===== config.mk =====
export PLATFORM = ihp-sg13g2
export DESIGN_NAME = super_alu_packer
export DESIGN_NICKNAME = d
export VERILOG_FILES = /design/src/rtl/super_alu_packer.sv
export SDC_FILE = /design/constraint.sdc
export NUM_CORES = 1
export LEC_CHECK = 0
export ABC_AREA = 1
export ABC_CLOCK_PERIOD_IN_PS = 3550
export BUFFER_PORTS_ARGS = -buffer_cell sg13g2_buf_4
export CAP_MARGIN = 20
export CORE_ASPECT_RATIO = 0.7
export CORE_MARGIN = 20
export CORE_UTILIZATION = 30
export CTS_BUF_LIST = sg13g2_buf_4 sg13g2_buf_8
export CTS_CLUSTER_DIAMETER = 120
export DETAILED_ROUTE_END_ITERATION = 7
export HOLD_SLACK_MARGIN = 0.02
export SYNTH_ARGS = -nofsm -noshare
export SYNTH_HDL_FRONTEND = slang
export SYNTH_SLANG_ARGS = --single-unit

===== constraint.sdc =====
create_clock -name clk -period 3.55 [get_ports clk]
set_input_delay 0 -clock clk [delete_from_list [all_inputs] [get_ports clk]]
set_output_delay 0 -clock clk [all_outputs]
set_load 0.03 [all_outputs]

===== src/rtl/super_alu_packer.sv =====
// Collects 6-byte frames into a 41-bit super-ALU word; output registered 1 cycle after the last byte.
// Backpressure: in_ready drops only in the last-byte state while an unread word is held.
module super_alu_packer #(
   parameter int DROP_ILLEGAL = 1
) (
   input  logic        clk,
   input  logic        rst_n,
   input  logic [7:0]  in_data,
   input  logic        in_valid,
   output logic        in_ready,
   input  logic        flush,
   output logic [40:0] out_word,
   output logic        out_valid,
   input  logic        out_ready,
   output logic        err,
   output logic [7:0]  frame_cnt
);

   typedef enum logic [2:0] {
      S_B0,
      S_B1,
      S_N1,
      S_N2,
      S_N3,
      S_N4
   } state_t;

   state_t      state_q, state_d;
   logic [2:0]  op1_q, op1_d;
   logic [2:0]  op2_q, op2_d;
   logic [2:0]  op3_q, op3_d;
   logic        ill_q, ill_d;
   logic [7:0]  n1_q, n1_d;
   logic [7:0]  n2_q, n2_d;
   logic [7:0]  n3_q, n3_d;
   logic [40:0] out_word_q, out_word_d;
   logic        out_valid_q, out_valid_d;
   logic        err_q, err_d;
   logic [7:0]  frame_cnt_q, frame_cnt_d;

   logic        rdy_int;
   logic        accept;
   logic        xfer;
   logic        load;

   // The last byte may only be taken when the output slot is free or draining this edge.
   assign rdy_int = (state_q != S_N4) || !out_valid_q || out_ready;
   assign accept  = in_valid && rdy_int && rst_n;
   assign xfer    = out_valid_q && out_ready;

   always_comb begin
      state_d     = state_q;
      op1_d       = op1_q;
      op2_d       = op2_q;
      op3_d       = op3_q;
      ill_d       = ill_q;
      n1_d        = n1_q;
      n2_d        = n2_q;
      n3_d        = n3_q;
      out_word_d  = out_word_q;
      out_valid_d = out_valid_q;
      err_d       = 1'b0;
      frame_cnt_d = frame_cnt_q;
      load        = 1'b0;

      if (xfer) begin
         out_valid_d = 1'b0;
         frame_cnt_d = frame_cnt_q + 8'd1;
      end

      if (accept && !flush) begin
         case (state_q)
            S_B0: begin
               op1_d   = in_data[7:5];
               op2_d   = in_data[4:2];
               ill_d   = (in_data[7:5] == 3'b111) || (in_data[4:2] == 3'b111);
               state_d = S_B1;
            end
            S_B1: begin
               op3_d   = in_data[7:5];
               ill_d   = ill_q || (in_data[7:5] == 3'b111);
               state_d = S_N1;
            end
            S_N1: begin
               n1_d    = in_data;
               state_d = S_N2;
            end
            S_N2: begin
               n2_d    = in_data;
               state_d = S_N3;
            end
            S_N3: begin
               n3_d    = in_data;
               state_d = S_N4;
            end
            S_N4: begin
               state_d = S_B0;
               err_d   = ill_q;
               load    = !ill_q || (DROP_ILLEGAL == 0);
            end
            default: state_d = S_B0;
         endcase
      end

      // A completing word overrides the clear from a same-edge transfer, so no bubble.
      if (load) begin
         out_word_d  = {op1_q, op2_q, op3_q, n1_q, n2_q, n3_q, in_data};
         out_valid_d = 1'b1;
      end

      if (flush) begin
         state_d = S_B0;
      end
   end

   always_ff @(posedge clk) begin
      if (!rst_n) begin
         state_q     <= S_B0;
         op1_q       <= 3'd0;
         op2_q       <= 3'd0;
         op3_q       <= 3'd0;
         ill_q       <= 1'b0;
         n1_q        <= 8'd0;
         n2_q        <= 8'd0;
         n3_q        <= 8'd0;
         out_word_q  <= 41'd0;
         out_valid_q <= 1'b0;
         err_q       <= 1'b0;
         frame_cnt_q <= 8'd0;
      end else begin
         state_q     <= state_d;
         op1_q       <= op1_d;
         op2_q       <= op2_d;
         op3_q       <= op3_d;
         ill_q       <= ill_d;
         n1_q        <= n1_d;
         n2_q        <= n2_d;
         n3_q        <= n3_d;
         out_word_q  <= out_word_d;
         out_valid_q <= out_valid_d;
         err_q       <= err_d;
         frame_cnt_q <= frame_cnt_d;
      end
   end

   assign in_ready  = rst_n && rdy_int;
   assign out_word  = out_word_q;
   assign out_valid = out_valid_q;
   assign err       = err_q;
   assign frame_cnt = frame_cnt_q;

endmodule

==> results.ini, run 1 <==
[place]
io_buffers = 64
gp_congestion = 0.523
dpl.hpwl_um = 11300

[layout]
diodes = 0
nets = 622
final_cell_mix = 88 x dfrbpq_1, 88 x tiehi, 75 x a21oi_1, 64 x buf_4, 62 x nand2_1
seq_area_um2 = 4310
fillCellCount = 1418
drive_gt1_frac = 0.141
syn2layout_area_growth_pct = 32.6
multi_input_area_um2 = 2300

[detailed_routing]
wl_per_cell_um = 22.9
drt_iter0_markers = 123
drc = 0
drt_first_pass_iters = 4
drt-metal2-wl_um = 7350
viasPerCell = 5.19
wirelength_um = 14100
wl_metal3_um = 6580
wl_metal4_um = 132
vias = 3193
detail-route-antenna-nets = 0

[timing]
drv_fanout = 1
slew_viol_final = 0
max_freq_mhz = 578
hold_ws_ns = 0.161
rsz0062_at_grt = no
tns_ns = 0
hold_viol = 0
fin_skew_ns = 0.00372
tightest_slew_ns = 0.292
finalSetupViolations = 0
max_slew_margin = 0.883
period_share = 0.488
period_minus_slack_ns = 1.73

[setup_path]
crit_fanout = 8
cp.arrival_ns = 1.83
cp_common_cell = buf_1
critPathMaxStageDelay_ns = 0.26
crit_chain = nand3_1 -> nor2b_1 -> nor2b_2 -> inv_2 -> nor2_2 -> nand2_2 -> buf_1 -> buf_1 -> buf_1 -> nand2_1 -> a21oi_1
cp_slowest_cell = dfrbpq_1
cp-end-kind = flip-flop
critical_path_class = reg -> reg
cp-start-kind = flip-flop
cp.required_ns = 3.65

[floorplan]
initial_utilization = 0.308
pin_count = 65
dieArea_um2 = 37300
rows = 33
fp.dieW_um = 222
die_h_um = 168
n_tap_cell = 0
fp.coreArea_um2 = 22700

[synth]
mappedNetlistArea_um2 = 6990
synth_cell_type_count = 18
synth.avg_cell_area_um2 = 16.8
ys_warn_count = 1
yosysSeqAreaShare = 0.617
synth_seq_cells = 88
netlist_instances = 416

[global_routing]
grt_pass1_vias = 3500
overflow = 0
gr-usage-all-layers = 0.0518
grt_pass1_wl_um = 21900
grt_max_degree = 17
antenna_found_initial = 0

[power_and_ir_drop]
irDropWorstVdd_uv = 2890
p_per_area_nw_per_um2 = 219
p_leak_nw = 881

[clock_network]
clkTransAtPathRegs_ns = 0.03
clk_latency_ns = 0.23
cts_root_buffer = buf_8
clockBufferDepth = 2
ctsHtreeMaxLevel = 4
cts_tree = built
cts-buffers-inserted = 17
cts_sinks = 88
ctsResizeCount = 0

[run_status]
status = finished with violations
violations = fanout limit

[min_path]
hp-class = in -> reg

[flow_run]
cap_violations = 0

## cell type report
type / instances / area share
repair buffers: 112 / 0.150
clock buffers: 17 / 0.0433
clock inverters: 8 / 0.00470
flip-flops and latches: 88 / 0.466
multi-input cells: 269 / 0.248
inverters: 33 / 0.0196
tie cells: 88 / 0.0690
## power breakdown
part | total [W] | switching (W) | internal [W]
Combinational | 0.0000678 | 0.0000446 | 0.0000232
Sequential | 0.00135 | 0.00000193 | 0.00135
Clock | 0.000610 | 0.000254 | 0.000355
## state kept, by name, indices dropped and copies added, names as in the netlist
register   count
out_word      41
frame_cnt      8
n1_q           8
n2_q           8
n3_q           8
op1_q          3
op2_q          3
op3_q          3
state_q        3
err            1
ill_q          1
out_valid      1
## synth_stat cells
| cell type | count | area [um2] |
|---|---|---|
| dfrbpq_1 | 88 | 4310 |
| a21oi_1 | 75 | 680 |
| nand2_1 | 62 | 450 |
| nand3_1 | 56 | 508 |
| inv_1 | 32 | 174 |
| nor2_1 | 24 | 174 |
| o21ai_1 | 23 | 209 |
| buf_1 | 22 | 160 |
| nor3_1 | 17 | 154 |
| nor2b_1 | 5 | 45.4 |
| buf_2 | 3 | 27.2 |
| nand2_2 | 2 | 21.8 |
| nor2b_2 | 2 | 25.4 |
| and2_1 | 1 | 9.07 |
| inv_2 | 1 | 7.26 |
| nand4_1 | 1 | 10.9 |
| nor2_2 | 1 | 10.9 |
| tiehi | 1 | 7.26 |
## path summary, 6_finish.rpt
kind | from | to | slack (ns) | cells past startpoint
setup / recovery | state_q[2]$_SDFFE_PP0P_ | out_word[22]$_SDFFE_PN0P_ | 1.82 | 11
hold / removal | in_valid | state_q[1]$_SDFFE_PP0P_ | 0.16 | 5
setup reg to reg | state_q[2]$_SDFFE_PP0P_ | out_word[22]$_SDFFE_PN0P_ | 1.82 | 11
hold reg to reg | n2_q[4]$_SDFFE_PN0P_ | n2_q[4]$_SDFFE_PN0P_ | 0.28 | 2
## metrics by stage
stage	std cells	utilization	area (um2)	power, W	worst slack (ns)
6_report	615	0.408	9260	0.00203	1.82
5_1_grt	615	0.408	9260	0.00208	1.60
4_1_cts	615	0.408	9260	0.00204	1.80
3_5_place_dp	578	0.380	8620	0.00142	1.82
3_3_place_gp	578	0.380	8620	0.00142	1.97
2_1_floorplan	503	-	7620	0.00140	2.38
## repair_timing
action                                  CTS  global route
setup buffers                             0             0
endpoints found under the setup margin    0             0
hold endpoints to repair                 39             0
hold buffers                             12             0
## worst max-delay path: cells and delay by family, from the launching register on
kind,cells,cell delay [ns]
AO/OA/AOI/OAI,1,0.07
buffers and inverters,4,0.63
flip-flops,1,0.26
AND/OR/NAND/NOR,6,0.65
## cell families after synthesis
family          share of synthesized area
compound gates                      0.127
buf+inv                            0.0527
simple gates                        0.202
other cells                       0.00104
flops                               0.617
## metal layers
metal,global-route usage,vias up,share of wire
Metal5,0,-,0
Metal2,0.117,1392,0.52
Metal3,0.0914,35,0.47
Metal1,-,1766,-
Metal4,0.000937,0,0.0094
No activity file was read; power rests on OpenSTA's default activity.
==> inputs of run 2 (changes only) <==
--- a/config.mk
+++ b/config.mk
@@ -6,7 +6,7 @@
 export NUM_CORES = 1
 export LEC_CHECK = 0
 export ABC_AREA = 1
-export ABC_CLOCK_PERIOD_IN_PS = 3550
+export ABC_CLOCK_PERIOD_IN_PS = 1700
 export BUFFER_PORTS_ARGS = -buffer_cell sg13g2_buf_4
 export CAP_MARGIN = 20
 export CORE_ASPECT_RATIO = 0.7
==> constraint.sdc (replaced) <==
create_clock -name clk -period 1.7 [get_ports clk]
set_input_delay 0 -clock clk [delete_from_list [all_inputs] [get_ports clk]]
set_output_delay 0 -clock clk [all_outputs]
set_load 0.03 [all_outputs]
==> results.ini, run 2 (same netlist as run 1, synthesis figures left out) <==
[run_status]
status = finished with violations  ; unchanged
violations = fanout limit  ; unchanged

[setup_path]
critPathMaxStageDelay_ns = 0.36  ; was 0.26 ns
cp_top_family = buffers and inverters  ; was simple AND/OR/NAND/NOR gates
cp_common_cell = buf_1  ; unchanged
cp.required_ns = 1.80  ; was 3.65 ns
critical_path_class = in -> reg  ; was reg -> reg
cp_slowest_cell = dlygate4sd3_1  ; was dfrbpq_1
path_depth = 12  ; was 11
r2r_cells = 10  ; was 11
crit_chain = dlygate4sd3_1 -> buf_4 -> inv_1 -> nand2_2 -> nor2b_1 -> nor2b_2 -> inv_2 -> nor2_2 -> buf_1 -> buf_1 -> nand3_1 -> a21oi_1  ; was nand3_1 -> nor2b_1 -> nor2b_2 -> inv_2 -> nor2_2 -> nand2_2 -> buf_1 -> buf_1 -> buf_1 -> nand2_1 -> a21oi_1
cp.arrival_ns = 1.64  ; was 1.83 ns
crit_fanout = 7  ; was 8
cp-start-kind = primary input  ; was flip-flop
path_buf_inv = 6  ; was 4
cp-end-kind = flip-flop  ; unchanged

[power_and_ir_drop]
p_per_area_nw_per_um2 = 455  ; was 219 nW/um2
p_leak_nw = 881  ; about the same
irDropWorstVdd_uv = 10200  ; was 2890 uV

[timing]
tightest_slew_ns = 0.300  ; was 0.292 ns
slew_viol_final = 0  ; unchanged
finalSetupViolations = 0  ; unchanged
max_slew_margin = 0.880  ; was 0.883
rsz0062_at_grt = no  ; unchanged
max_freq_mhz = 651
fin_skew_ns = 0.00962  ; was 0.00372 ns
hold_viol = 0  ; unchanged
period_minus_slack_ns = 1.54
tns_ns = 0  ; unchanged
period_share = 0.904
hold_ws_ns = 0.162  ; was 0.161 ns
drv_fanout = 1  ; unchanged

[detailed_routing]
drt_first_pass_iters = 4  ; unchanged
drt_iter0_markers = 115  ; was 123
wl_per_cell_um = 23.2  ; was 22.9 um
detail-route-antenna-nets = 0  ; unchanged
viasPerCell = 5.28  ; was 5.19
wirelength_um = 14400  ; was 14100 um
drc = 0  ; unchanged
vias = 3284  ; was 3193

[layout]
stdcell_count = 622  ; was 615
largest_reg_flops = 41  ; unchanged
final_cell_mix = 88 x dfrbpq_1, 88 x tiehi, 75 x a21oi_1, 64 x buf_4, 62 x nand2_1  ; unchanged
syn2layout_area_growth_pct = 33.4  ; was 32.6%
nets = 629  ; was 622
diodes = 0  ; unchanged
fin_util = 0.411  ; was 0.408
drive_gt1_frac = 0.146  ; was 0.141
fillCellCount = 1414  ; was 1418

[floorplan]
die_h_um = 168  ; unchanged
rows = 33  ; unchanged
pin_count = 65  ; unchanged
fp.dieW_um = 222  ; unchanged
fp.coreArea_um2 = 22700  ; unchanged
n_tap_cell = 0  ; unchanged
dieArea_um2 = 37300  ; unchanged
initial_utilization = 0.308  ; unchanged

[global_routing]
grt_pass1_wl_um = 23200  ; was 21900 um
grt_pass1_vias = 3521  ; was 3500
antenna_found_initial = 0  ; unchanged
grt_max_degree = 17  ; unchanged
overflow = 0  ; unchanged
gr-usage-all-layers = 0.0544  ; was 0.0518

[place]
io_buffers = 64  ; unchanged
dpl.hpwl_um = 11600  ; was 11300 um
dp.cells = 584  ; was 578
gp_congestion = 0.514  ; was 0.523

[clock_network]
cts-buffers-inserted = 17  ; unchanged
clkTransAtPathRegs_ns = 0.03  ; about the same
clockBufferDepth = 2  ; unchanged
clk_latency_ns = 0.23  ; about the same
cts_tree = built  ; unchanged
cts_sinks = 88  ; unchanged
cts_root_buffer = buf_8  ; unchanged
ctsHtreeMaxLevel = 4  ; unchanged

[min_path]
hold_depth = 4  ; was 5
hp-class = in -> reg  ; unchanged

[flow_run]
cap_violations = 0  ; unchanged

==> run 2: path summary, 6_finish.rpt <==
path / from / to / slack [ns]
worst max-delay path: flush / out_word[11]$_SDFFE_PN0P_ / 0.16
worst max register to register: state_q[1]$_SDFFE_PP0P_ / out_word[11]$_SDFFE_PN0P_ / 0.22
worst min register to register: op3_q[2]$_SDFFE_PN0P_ / op3_q[2]$_SDFFE_PN0P_ / 0.29
worst min-delay path: in_valid / op3_q[0]$_SDFFE_PN0P_ / 0.16
==> run 2: final cells by class <==
class / instances / area (um2) / share of cell area
clock buffer: 17 / 401 / 0.0430
clock inverter: 8 / 43.5 / 0.00467
inverter: 33 / 181 / 0.0195
multi-input combinational: 269 / 2300 / 0.247
sequential: 88 / 4310 / 0.463
tie: 88 / 639 / 0.0685
timing repair buffer: 119 / 1440 / 0.155
==> run 2: layer usage <==
metal / track usage / wire, um
Metal5: 0 / 0
Metal4: 0.000820 / 240
Metal2: 0.126 / 7580
Metal3: 0.0937 / 6620
==> run 2: what timing repair did <==
action | 4_1_cts | 5_1_grt
endpoints found under the setup margin | 0 | 13
setup buffers | 0 | 1
hold buffers | 12 | 0
gates resized for setup | 0 | 3
hold endpoints to repair | 40 | 0
==> run 2: power by group <==
part	total, W	switching, W	internal [W]
clock	0.00127	0.000531	0.000742
combinational	0.000145	0.0000950	0.0000495
sequential	0.00282	0.00000426	0.00281
total	0.00424	0.000630	0.00361
==> run 2: worst reg2reg max path, stage by stage (launching register included) <==
cell and delay, ns:
dfrbpq_1 0.21, inv_1 0.07, nand3_1 0.06, nor2b_1 0.07, nor2b_2 0.11, inv_2 0.11
nor2_2 0.17, buf_1 0.19, buf_1 0.17, nand3_1 0.10, a21oi_1 0.10
==> run 2: metrics by stage <==
step                cell area, um2  setup WS (ns)  power, W
floorplan                     7620          0.527   0.00292
global placement              8670          0.300   0.00297
detailed placement            8670          0.191   0.00297
CTS                           9310          0.159   0.00427
global route                  9320        0.00633   0.00437
finish                        9320          0.164   0.00424
